==> src/rtl/cpu_types_pkg.sv <==
// Shared CPU/memory types: data word, RAM handshake state and arbiter FSM state.
package cpu_types_pkg;

  localparam int unsigned WORD_W = 32;

  typedef logic [WORD_W-1:0] word_t;

  typedef enum logic [1:0] {
    FREE   = 2'd0,
    BUSY   = 2'd1,
    ACCESS = 2'd2,
    ERROR  = 2'd3
  } ramstate_t;

  typedef enum logic [1:0] {
    IDLE   = 2'd0,
    DGRANT = 2'd1,
    IGRANT = 2'd2
  } arb_state_t;

endpackage

==> src/rtl/mem_arbiter.sv <==
// Single-RAM arbiter for the dcache and icache ports: dcache priority, unbroken
// two-word dcache bursts, and an icache starvation counter that forces icache in.
module mem_arbiter
  import cpu_types_pkg::*;
#(
  parameter int unsigned STARVE_MAX = 4,
  parameter int unsigned ADDR_W     = 32
) (
  input  logic              CLK,
  input  logic              nRST,
  // dcache port
  input  logic              dREN,
  input  logic              dWEN,
  input  logic [ADDR_W-1:0] daddr,
  input  word_t             dstore,
  output logic              dwait,
  output word_t             dload,
  // icache port
  input  logic              iREN,
  input  logic [ADDR_W-1:0] iaddr,
  output logic              iwait,
  output word_t             iload,
  // RAM side
  output logic              ramREN,
  output logic              ramWEN,
  output logic [ADDR_W-1:0] ramaddr,
  output word_t             ramstore,
  input  word_t             ramload,
  input  ramstate_t         ramstate,
  output logic              merr
);

  localparam int unsigned CNT_W = (STARVE_MAX > 0) ? $clog2(STARVE_MAX + 1) : 1;
  localparam logic [CNT_W-1:0] CNT_MAX = CNT_W'(STARVE_MAX);

  arb_state_t       state_q, state_d;
  logic             beat_q, beat_d;
  logic [CNT_W-1:0] starve_q, starve_d;
  logic             merr_q, merr_d;

  logic             d_req;
  logic             ram_ack;
  logic             starve_full;
  logic [CNT_W-1:0] starve_inc;

  assign d_req       = dREN | dWEN;
  assign ram_ack     = (ramstate == ACCESS);
  assign starve_full = (starve_q >= CNT_MAX);
  // Saturating increment so the counter can never pass STARVE_MAX.
  assign starve_inc  = starve_full ? CNT_MAX : CNT_W'(starve_q + CNT_W'(1));

  // State register
  always_ff @(posedge CLK or negedge nRST) begin
    if (!nRST) begin
      state_q  <= IDLE;
      beat_q   <= 1'b0;
      starve_q <= '0;
      merr_q   <= 1'b0;
    end else begin
      state_q  <= state_d;
      beat_q   <= beat_d;
      starve_q <= starve_d;
      merr_q   <= merr_d;
    end
  end

  // Next-state logic for grant, burst beat, starvation counter and error flag
  always_comb begin
    state_d  = state_q;
    beat_d   = beat_q;
    starve_d = starve_q;
    merr_d   = merr_q | ((state_q != IDLE) && (ramstate == ERROR));

    unique case (state_q)
      IDLE: begin
        beat_d = 1'b0;
        if (!iREN) begin
          starve_d = '0;
        end
        if (d_req && !(iREN && starve_full)) begin
          state_d = DGRANT;
        end else if (iREN) begin
          state_d = IGRANT;
        end
      end

      DGRANT: begin
        if (!d_req) begin
          state_d = IDLE;
          beat_d  = 1'b0;
        end else if (ram_ack) begin
          beat_d = ~beat_q;
          // Burst boundary: only here may a waiting icache be forced in.
          if (beat_q && iREN) begin
            starve_d = starve_inc;
            if (starve_inc == CNT_MAX) begin
              state_d = IGRANT;
            end
          end
        end
      end

      IGRANT: begin
        if (!iREN) begin
          state_d = IDLE;
        end else if (ram_ack) begin
          starve_d = '0;
          state_d  = IDLE;
        end
      end

      default: begin
        state_d = IDLE;
        beat_d  = 1'b0;
      end
    endcase
  end

  // Output decode: RAM steering and per-port wait/load
  always_comb begin
    dwait    = 1'b1;
    iwait    = 1'b1;
    dload    = '0;
    iload    = '0;
    ramREN   = 1'b0;
    ramWEN   = 1'b0;
    ramaddr  = '0;
    ramstore = '0;

    unique case (state_q)
      DGRANT: begin
        ramaddr  = daddr;
        ramstore = dstore;
        ramWEN   = dWEN;
        ramREN   = dREN & ~dWEN;
        if (d_req && ram_ack) begin
          dwait = 1'b0;
          dload = ramload;
        end
      end

      IGRANT: begin
        ramaddr = iaddr;
        ramREN  = iREN;
        if (iREN && ram_ack) begin
          iwait = 1'b0;
          iload = ramload;
        end
      end

      default: ;
    endcase
  end

  assign merr = merr_q;

endmodule

==> config.mk <==
export PLATFORM = asap7
export DESIGN_NAME = mem_arbiter
export DESIGN_NICKNAME = d
export VERILOG_FILES = /design/src/rtl/cpu_types_pkg.sv /design/src/rtl/mem_arbiter.sv
export SDC_FILE = /design/constraint.sdc
export NUM_CORES = 1
export LEC_CHECK = 0
export BUFFER_PORTS_ARGS = -buffer_cell BUFx2_ASAP7_75t_R
export CELL_PAD_IN_SITES_DETAIL_PLACEMENT = 0
export CELL_PAD_IN_SITES_GLOBAL_PLACEMENT = 2
export CORE_UTILIZATION = 13
export CORNER = TC
export CTS_CLUSTER_SIZE = 14
export DETAILED_ROUTE_END_ITERATION = 8
export GPL_TIMING_DRIVEN = 0
export HOLD_SLACK_MARGIN = 6.0
export PLACE_DENSITY = 0.87
export SLEW_MARGIN = 20
export SYNTH_ARGS = -nofsm -noshare
export SYNTH_HDL_FRONTEND = slang
export SYNTH_SLANG_ARGS = --single-unit
==> constraint.sdc <==
# times in ps, capacitances in fF
create_clock -name CLK -period 320 [get_ports CLK]
set_clock_uncertainty 15 [all_clocks]
set_input_delay 32 -clock CLK [delete_from_list [all_inputs] [get_ports CLK]]
set_output_delay 32 -clock CLK [all_outputs]
set_load 3 [all_outputs]
Word level (Yosys, flattened, before mapping)
Cells that the tools add are included.

operators by class
  reductions and logical operators = 13
  multiplexer cells = 32
  add/subtract/negate cells = 1
  equal/unequal tests = 16
  bitwise logic cells = 6
  magnitude comparators = 1

operators with widths
  kind                                                      count
  2-to-1 mux 32 bit                                         5
  case mux 32 bit (2 select lines)                          1
  2-to-1 mux 3 bit                                          7
  2-to-1 mux 2 bit                                          8
  inequality test 3 bit, second input constant              5
  inequality test 2 bit, second input constant              6
  case mux 3 bit (3 select lines)                           1
  2-to-1 mux 1 bit                                          7
  AND reduction 7 bit                                       1
  == test 2 bit, second input constant                      3
  logical AND 1 bit                                         6
  case mux 2 bit (3 select lines)                           1
  AND reduction 5 bit                                       1
  case mux 1 bit (2 select lines)                           2
  adder 3 x 1 -> 3 bit, second input constant               1
  == test 3 bit, second input constant                      1
  greater-or-equal comparator 3 bit, second input constant  1
  inverter 1 bit                                            3
  nonzero test 3 bit                                        1
  == test 2 x 1 -> 1 bit, second input constant             1
  zero test 2 bit                                           1
  bitwise OR 1 bit                                          2
  AND reduction 2 bit                                       1
  nonzero test 2 bit                                        1
  2 further kinds                                           2

word-level totals
  word-level logic and storage cells = 73
  bits in registers = 7

Depth between registers and ports, before layout
Gate-level depths: netlist of run 1.

  word-level depth = 8
  depth in mapped cells = 6
  depth with buffers taken out = 6

Worst setup path after synthesis of run 1
Ideal clock, no wire load.

  kind = register -> output
  from = register state_q[0]
  to = output dload[22]
  data arrival time = 211.1 ps
  buffers on the path = 2
  slack = 61.9 ps
  stages on the path, launching flop included = 7
  data required time = 273.0 ps
  cells stage by stage = DFFASRHQNx1 BUFx6f INVx2 AND2x4 AND3x4 BUFx2 AND2x2

on the way
  cells in the longest elaborated chain, start to end = 2

RTL lines
  element                 line                source
  start, declared         mem_arbiter.sv:36   arb_state_t state_q, state_d;
  start signal, assigned  mem_arbiter.sv:60   state_q <= state_d;
  == test 2 x 1 -> 1 bit  mem_arbiter.sv:130  unique case (state_q)
  2-to-1 mux 32 bit       mem_arbiter.sv:130
  end, declared           mem_arbiter.sv:17   output word_t dload,

No other way between the ends.

Worst setup path in the final report of run 1
  from = register state_q[0]
  to = output dload[29]

The elaborated chain is that of the path after synthesis.

==> results of run 1 <==
placed cells by master, fill, tap and decap left out, types with 2 or more instances in the layout:
cell,instances
BUFx2_ASAP7_75t_R,270
AND2x2_ASAP7_75t_R,65
AND3x1_ASAP7_75t_R,38
AO22x1_ASAP7_75t_R,32
BUFx3_ASAP7_75t_R,20
BUFx6f_ASAP7_75t_R,9
INVx1_ASAP7_75t_R,8
DFFASRHQNx1_ASAP7_75t_R,7
TIEHIx1_ASAP7_75t_R,7
AO21x1_ASAP7_75t_R,6
NOR2x1_ASAP7_75t_R,4
AO32x1_ASAP7_75t_R,4
NAND2x1_ASAP7_75t_R,3
BUFx4_ASAP7_75t_R,3
INVx2_ASAP7_75t_R,2
AND2x4_ASAP7_75t_R,2
AND3x4_ASAP7_75t_R,2
OA21x2_ASAP7_75t_R,2
timing repair:
action | CTS | global route
cloned | 0 | 4
pin swaps | 0 | 1
hold buffers | 3 | 0
setup buffers | 4 | 2
resized for setup | 12 | 32
hold endpoints to repair | 7 | 0
endpoints found under the setup margin | 60 | 84
power groups by stage:
stage	logic, W	clock network, W	registers, W
6_report	0.000516	0.0000296	0.0000385
5_1_grt	0.000537	0.0000310	0.0000390
4_1_cts	0.000505	0.0000300	0.0000385
3_5_place_dp	0.000488	0	0.0000391
3_3_place_gp	0.000486	0	0.0000389
2_1_floorplan	0.000318	0	0.0000383
sequential cells by signal (all words and copies together) (netlist names):
register,flops
beat_q,1
merr,1
state_q,2
starve_q,3
worst max-delay path: stages, from the launching register on:
cell	delay, ps
DFFASRHQNx1_ASAP7_75t_R	59
BUFx6f_ASAP7_75t_R	24
INVx5_ASAP7_75t_R	10
AND2x4_ASAP7_75t_R	22
AND3x4_ASAP7_75t_R	33
BUFx4f_ASAP7_75t_R	24
AND2x2_ASAP7_75t_R	20
BUFx2_ASAP7_75t_R	23
through the flow:
step | std cells | instance area [sq um]
6_report | 590 | 46.3
3_5_place_dp | 573 | 44.0
2_1_floorplan | 212 | 21.8
4_1_cts | 584 | 45.2
5_1_grt | 590 | 46.3
3_3_place_gp | 573 | 44.0
worst max-delay path by stage:
stage | from | endpoint | cells after the start
2_1_floorplan | state_q[0] | dload[22] | 6
3_3_place_gp | state_q[0] | dload[10] | 7
3_5_place_dp | state_q[0] | dload[9] | 7
4_1_cts | state_q[0] | dload[16] | 7
5_1_grt | state_q[1] | ramaddr[3] | 6
6_report | state_q[0] | dload[29] | 7
metal layers:
metal | vias up | track usage (%) | part of all wire [%]
M7 | - | 0 | 0
M6 | 0 | 0 | 0
M5 | 0 | 3.58 | 9.1
M4 | 121 | 3.70 | 17
M3 | 349 | 10.1 | 40
M2 | 1485 | 10.7 | 34
M1 | 1293 | - | -
cells by family after synthesis:
group                     Yosys count  synth area share [%]
xor gates and xnor gates            1                 0.745
and+or+nand+nor                   117                  49.3
DFF                                 7                  12.3
AOI/OAI and AO/OA                  48                  27.6
other                               1                 0.203
buffers and inverters              32                  9.82
layout make-up:
| class | instances | area, sq um |
|---|---|---|
| fillers | 749 | 116 |
| repair buffers | 279 | 20.8 |
| multi-input cells | 167 | 16.8 |
| well taps | 94 | 2.74 |
| flip-flops and latches | 7 | 2.65 |
| plain buffers | 20 | 2.01 |
| inverters | 12 | 0.642 |
| clock buffers | 4 | 0.379 |
| tie cells | 7 | 0.306 |
==> results.ini, run 1 <==
[logic_synthesis]
postSynth.asyncResetShare_pct = 100
syn-instance-count = 206
synth_commonest_cells = 65 x AND2x2_ASAP7_75t_R, 38 x AND3x1_ASAP7_75t_R, 32 x AO22x1_ASAP7_75t_R, 19 x BUFx2_ASAP7_75t_R, 9 x INVx1_ASAP7_75t_R
synthTopCellsByArea = AND2x2_ASAP7_75t_R 26%, AO22x1_ASAP7_75t_R 20%, AND3x1_ASAP7_75t_R 15%
ys_warn_count = 1
post_synth.cell_area_avg_sq_um = 0.104
postSynthRegisterBits = 7
synth_seq_area_share_pct = 12.3
post_synth_instance_area_sq_um = 21.5
top_count_cell_post_synth = AND2x2_ASAP7_75t_R
ys_dominant_reg_cell = DFFASRHQNx1_ASAP7_75t_R
yosys.area.top_type = AND2x2_ASAP7_75t_R
yosys.cell_types.count = 25
synth_top_cell_area_share_pct = 26.4

[routing]
m4WireLength_um = 190
routed_wirelength_um = 1120
drt_iter0_markers = 11
wl_per_cell_um = 1.90
routed-via-count = 3248
viasPerCell = 5.51
m2Wirelength_um = 378
final_antenna_net_count = 0
drc_errors = 0
drt_first_pass_iters = 2
dr_wl_m3_um = 448

[job]
max_cap_viol_count = 0

[cells_and_area]
area.growth.synth_to_final_pct = 115
insertedDiodeCount = 0
final_core_util_pct = 28.5
post_route_cells_drive_above_1_share_pct = 77.2
final_nets = 632

[pwr]
vdd_drop_max_uv = 2080
power.share.switching_pct = 49.2
share_comb_of_total_power_pct = 88.3
power_report.internal_total_w = 0.000297
netSwitchingPower_w = 0.000287
power_density_nw_per_um2 = 12600
power_w = 0.000584
sequentialPowerShare_pct = 6.6
power.share.clock_pct = 5.1
reported_leakage_power_nw = 48.7

[setup_path]
arrival_ps = 266
timing.setup.critical_path_class = flip-flop to output port
r2r_setup_slack_ps = 53
critical_path_required_ps = 273
endpoint_kind = output port
critPathLaunchType = flip-flop
worst-r2r-cell-count = 8
reg2reg_start = state_q[0]
timing.rr.end = starve_q[1]
timing.critical_path.fanout_max = 7

[worst_hold_path]
worstHoldPathCells = 3
timing.hold.worst.class = input pin to flip-flop
worstHoldStart = ramstate[1]
min_delay_worst_endpoint = merr

[sta]
grt_setup_unrepaired = false
final-hold-violation-count = 0
setup_viol = 0
fin_crit_sh_pct = 97.8
max_clock_freq_mhz = 3200
slew_violations = 0
setup_ws_ps = 7.15
maxSlewHeadroom_pct = 80.1
period_minus_slack_ps = 313
final.setup.tns_ps = 0
timing.hold.ws_ps = 11.4
timing_worst_slew_pin_value_ps = 63.5

[cts]
cts_inserted_buffers = 3
clk_path_buf_depth = 2
cts-htree-levels = 1
clock-sinks = 7
root_buffer = BUFx4_ASAP7_75t_R
clock_latency_ps = 46
path_clk_slew_ps = 13
tritoncts_clock_tree = built

[floorplan]
die_area_sq_um = 221
start_util_pct = 13.3
chipHeight_um = 14.9
floorplan.rows = 47
design.portCount = 268
fp.dieW_um = 14.9
standard_cell_core_area_sq_um = 162

[global_route]
global_route_wire_length_before_repair_um = 1650
via_count_of_the_first_global_routing_pass = 3302
grt_max_degree = 11
grt.total_usage_pct = 5.67
grt.overflow.total = 0

[placed_design]
dp_hpwl_um = 971
place_ws_ps = 19.9
finalWeightedCongestion = 0.566
portBuffers = 267

[status]
outcome = finished, final reports clean

(Power assumes the default switching activity.)
==> run 2, diff against run 1 <==
Settings changed: BUFFER_PORTS_ARGS -buffer_cell BUFx2_ASAP7_75t_R to -buffer_cell BUFx4_ASAP7_75t_R.
==> run 2 against run 1 <==
Net effect:
- global-route usage grew 0.38 points
- clock power is essentially flat
- routed wire length grew 3.8%
- via count grew 0.40%
- register-to-register slack gained 3 ps
- core utilization grew 4.9 points
- first-iteration DRC count grew to 2.9 times the previous value
- sequential power is essentially flat
- die area is the same
- worst setup slack lost 0.55 ps
- fmax shrank 0.18%
- critical path depth shrank 1
- largest cell class unchanged
==> results.ini, run 2 (same netlist as run 1, synthesis figures left out) <==
[status]
outcome = finished, final reports clean

[setup_path]
cpMaxStageDelayCell = DFFASRHQNx1_ASAP7_75t_R
cpMostUsedCell = BUFx3_ASAP7_75t_R
timing.critical_path.fanout_max = 5
critPathLaunchType = flip-flop
endpoint_kind = output port
path_buf_inv = 4
timing.setup.critical_path_class = flip-flop to output port
arrival_ps = 266
max_stage_delay_ps = 64
critical_path_required_ps = 273
worstPathCellList = BUFx3 -> AND2x4 -> BUFx3 -> BUFx3 -> AO32x1 -> BUFx4
timing.critical_path.max_delay_family = buffers and inverters

[cts]
cts_inserted_buffers = 3
path_clk_slew_ps = 13
root_buffer = BUFx4_ASAP7_75t_R
clock_latency_ps = 46
clock-sinks = 7
cts-htree-levels = 1
tritoncts_clock_tree = built
clk_path_buf_depth = 2

[cells_and_area]
most-common-layout-cells = 262 x BUFx4_ASAP7_75t_R, 65 x AND2x2_ASAP7_75t_R, 38 x AND3x1_ASAP7_75t_R, 32 x AO22x1_ASAP7_75t_R, 14 x BUFx2_ASAP7_75t_R
largest-register = starve_q
finish.instance_area_sq_um = 54.3
final_core_util_pct = 33.4
insertedDiodeCount = 0
biggestRegsByFlops = starve_q x3, state_q x2
final_nets = 634
largest_reg_flops = 3
leading_cell_type_in_the_layout_fill_and_taps_excluded = BUFx4_ASAP7_75t_R
area.growth.synth_to_final_pct = 152
post_route_cells_drive_above_1_share_pct = 77.3

[sta]
max_clock_freq_mhz = 3190
setup_viol = 0
fin_crit_sh_pct = 97.9
period_minus_slack_ps = 313
timing_worst_slew_pin_value_ps = 61.5
maxSlewHeadroom_pct = 80.8
grt_setup_unrepaired = true
setup_ws_ps = 6.60
slew_violations = 0
final-hold-violation-count = 0
timing.hold.ws_ps = 18.7

[routing]
drt_first_pass_iters = 2
routed_wirelength_um = 1160
m4WireLength_um = 204
routed-via-count = 3261
viasPerCell = 5.51
wl_per_cell_um = 1.96
m2Wirelength_um = 403
drt_iter0_markers = 32
drc_errors = 0
final_antenna_net_count = 0
dr_wl_m3_um = 444

[floorplan]
fp.dieW_um = 14.9
standard_cell_core_area_sq_um = 162
design.portCount = 268
die_area_sq_um = 221
chipHeight_um = 14.9
start_util_pct = 13.3
floorplan.rows = 47

[placed_design]
dpl-instance-area_sq_um = 51.8
finalWeightedCongestion = 0.566
place_ws_ps = 18.0
portBuffers = 267
dp_hpwl_um = 1010

[global_route]
grt.overflow.total = 0
grt_max_degree = 11
grt.total_usage_pct = 6.06
global_route_wire_length_before_repair_um = 1750
via_count_of_the_first_global_routing_pass = 3349

[pwr]
power_density_nw_per_um2 = 12300
reported_leakage_power_nw = 66.1
vdd_drop_max_uv = 2200

[job]
max_cap_viol_count = 0

[worst_hold_path]
timing.hold.worst.class = input pin to flip-flop

-- run 2: cell types whose count changed in the layout (fill, tap and decap cells not counted) --
cell                delta
BUFx4_ASAP7_75t_R    +259
BUFx2_ASAP7_75t_R    -256
BUFx3_ASAP7_75t_R      -9
BUFx4f_ASAP7_75t_R     +8
INVx5_ASAP7_75t_R      -1
INVx6_ASAP7_75t_R      +1
-- run 2: area by class of cell --
| cell class | count | area [sq um] |
|---|---|---|
| flip-flops and latches | 7 | 2.65 |
| inverters | 12 | 0.656 |
| fillers | 764 | 108 |
| tie cells | 7 | 0.306 |
| plain buffers | 20 | 2.01 |
| clock buffers | 4 | 0.379 |
| well taps | 94 | 2.74 |
| repair buffers | 281 | 28.7 |
| multi-input cells | 167 | 16.8 |
-- run 2: per-layer routing --
metal / up-vias / track usage [%] / share of wire [%]
M7: - / 0 / 0
M4: 114 / 4.64 / 18
M1: 1297 / - / -
M3: 324 / 10.1 / 38
M2: 1526 / 11.6 / 35
M5: 0 / 3.78 / 9.3
M6: 0 / 0 / 0
-- run 2: tightest hold or removal path, delay by kind of cell --
family,cells,cell delay (ps)
AOI/OAI and AO/OA,1,20
buffers and inverters,1,22
and+or+nand+nor,1,19
-- run 2: path summary, 6_finish.rpt --
kind	end	startpoint	slack [ps]	cells after the start
worst min register to register	merr	merr	53	2
worst max register to register	starve_q[1]	state_q[0]	56	8
worst min-delay path	merr	ramstate[1]	19	3
min in group asynchronous	starve_q[1]	nRST	21	4
max in group asynchronous	beat_q	nRST	257	4
worst max-delay path	ramREN	state_q[1]	7	6
-- run 2: power breakdown --
group	internal (W)	total (W)	leakage (nW)	switching [W]
logic	0.000328	0.000602	64.5	0.000274
registers	0.0000325	0.0000383	1.14	0.00000584
clock network	0.0000198	0.0000298	0.426	0.0000101
total	0.000380	0.000670	66.1	0.000290
-- run 2: per-stage QoR --
stage / cells / total power (W) / TNS [ps]
final: 592 / 0.000670 / 0
after global routing: 592 / 0.000695 / -0.754
after CTS: 585 / 0.000658 / 0
after detailed placement: 573 / 0.000607 / 0
after global placement: 573 / 0.000605 / 0
after floorplan: 212 / 0.000357 / 0
-- run 2: what timing repair did --
action                     in CTS  in global routing
gates resized for setup        15                 27
setup endpoints to repair      60                 83
setup buffers                   5                  3
hold endpoints to repair        7                  0
hold buffers                    3                  0
gates cloned                    0                  4
pin swaps                       0                  2
==> run 3, diff against run 2 <==
Settings changed: GPL_TIMING_DRIVEN 0 to default.
==> run 3 against run 2 <==
Net effect:
- fmax fell by 1.9%
- global-route usage decreased by 0.14 points
- hold slack about the same
- combinational power is 9.0% lower
- clock-buffer cell count did not move
- sequential power grew 5%
- first-iteration DRC count up 130%
- core utilization is 1.7 points lower
- register-to-register slack worse by 6 ps
- sequential cell count stayed put
- final area shrank 5.2%
==> results.ini, run 3 (same netlist as run 1, synthesis figures left out) <==
[pwr]
netSwitchingPower_w = 0.000276
reported_leakage_power_nw = 61.0
power_report.internal_total_w = 0.000342
power.share.switching_pct = 44.7
vdd_drop_max_uv = 2810
power.share.clock_pct = 4.8
sequentialPowerShare_pct = 6.5
share_comb_of_total_power_pct = 88.7
power_density_nw_per_um2 = 12000

[cells_and_area]
most-common-layout-cells = 270 x BUFx4_ASAP7_75t_R, 63 x AND2x2_ASAP7_75t_R, 38 x AND3x1_ASAP7_75t_R, 32 x AO22x1_ASAP7_75t_R, 8 x INVx1_ASAP7_75t_R
multi_input_combinational_cell_area_sq_um = 16.8
biggestRegsByFlops = starve_q x3, state_q x2
area.sequential_sq_um = 2.65
final_core_util_pct = 31.7
insertedDiodeCount = 0
final_nets = 607
num-fill-cells = 746
area.growth.synth_to_final_pct = 139
largest_reg_flops = 3
post_route_cells_drive_above_1_share_pct = 76.0
largest-register = starve_q
leading_cell_type_in_the_layout_fill_and_taps_excluded = BUFx4_ASAP7_75t_R

[floorplan]
standard_cell_core_area_sq_um = 162
die_area_sq_um = 221
fp.dieW_um = 14.9
chipHeight_um = 14.9
design.portCount = 268
floorplan.rows = 47
start_util_pct = 13.3

[global_route]
gr-usage-m3_pct = 9.49
grt_busiest_layer = M2
global_route_wire_length_before_repair_um = 1700
grt.total_usage_pct = 5.91
via_count_of_the_first_global_routing_pass = 3245
gr-usage-m4_pct = 4.48
grt.overflow.total = 0
grt_max_degree = 38
global_route.usage.m2_pct = 11.6

[setup_path]
critPathLaunchType = flip-flop
critical_path_required_ps = 273
endpoint_kind = output port
timing.setup.critical_path_class = flip-flop to output port
cpMaxStageDelayCell = DFFASRHQNx1_ASAP7_75t_R
timing.critical_path.fanout_max = 33
worstPathCellList = INVx2 -> AND2x4 -> AND3x4 -> AND2x2 -> BUFx4
arrival_ps = 272
max_stage_delay_ps = 70

[sta]
slew_violations = 0
period_minus_slack_ps = 319
timing.hold.ws_ps = 18.7
maxSlewHeadroom_pct = 72.7
final-hold-violation-count = 0
final.setup.tns_ps = 0
fin_crit_sh_pct = 99.8
max_clock_freq_mhz = 3130
grt_setup_unrepaired = true
timing_worst_slew_pin_value_ps = 87.3
setup_viol = 0

[cts]
clock-sinks = 7
cts_setup_buffers = 0
clock_latency_ps = 46
tritoncts_clock_tree = built
cts-htree-levels = 1
clk_path_buf_depth = 2
path_clk_slew_ps = 12
root_buffer = BUFx4_ASAP7_75t_R
cts_inserted_buffers = 3

[placed_design]
portBuffers = 267
finalWeightedCongestion = 0.578
dp_hpwl_um = 972

[routing]
routed-via-count = 3164
drt_first_pass_iters = 2
routed_wirelength_um = 1120
drt_iter0_markers = 74
drc_errors = 0
viasPerCell = 5.60
wl_per_cell_um = 1.97
final_antenna_net_count = 0

[worst_hold_path]
timing.hold.worst.class = input pin to flip-flop

[status]
outcome = finished, final reports clean

[job]
max_cap_viol_count = 0

## run 3: per-layer routing
metal	wire [um]	vias up
M1	-	1241
M2	374	1456
M3	423	339
M4	198	126
M5	118	2
M6	0	0
M7	0	-
## run 3: timing repair
action | in CTS | in global routing
endpoints found under the setup margin | 32 | 86
hold buffers | 3 | 0
gates resized for setup | 1 | 3
endpoints found under the hold margin | 7 | 0
pin swaps | 0 | 0
## run 3: through the flow
stage          power (W)  setup WS, ps  area [sq um]  instances
2_1_floorplan   0.000357          61.9          21.8        212
3_3_place_gp    0.000589          50.5          50.7        558
3_5_place_dp    0.000591          48.0          50.7        558
4_1_cts         0.000622          1.28          51.3        565
5_1_grt         0.000641         -8.48          51.4        565
6_report        0.000617         0.612          51.4        565
## run 3: cell type report
type / instances / share of cell area (%)
timing repair buffer: 275 / 54.3
multi-input combinational: 166 / 32.7
tap: 94 / 5.33
sequential: 7 / 5.16
inverter: 12 / 1.16
clock buffer: 4 / 0.737
tie: 7 / 0.595
## run 3: power groups by stage
stage | clock network, W | logic [W] | registers, W
detailed placement | 0 | 0.000550 | 0.0000405
global placement | 0 | 0.000549 | 0.0000404
global route | 0.0000309 | 0.000569 | 0.0000410
finish | 0.0000297 | 0.000548 | 0.0000403
floorplan | 0 | 0.000318 | 0.0000383
CTS | 0.0000299 | 0.000551 | 0.0000404
## run 3: final timing paths
check                            start     endpoint  slack [ps]  cells after the start
hold reg to reg                   merr         merr          52                      2
hold / removal             ramstate[1]         merr          19                      3
setup / recovery            state_q[1]    iload[25]         0.6                      5
min in group asynchronous         nRST       beat_q          21                      4
max in group asynchronous         nRST  starve_q[1]         257                      4
setup reg to reg            state_q[1]  starve_q[1]          50                      5
## run 3: worst max-delay path, delay by kind of cell, from the launching register on
kind                   cells  cell delay, ps
buffers and inverters      2              44
AND/OR/NAND/NOR            3             104
flip-flops                 1              70
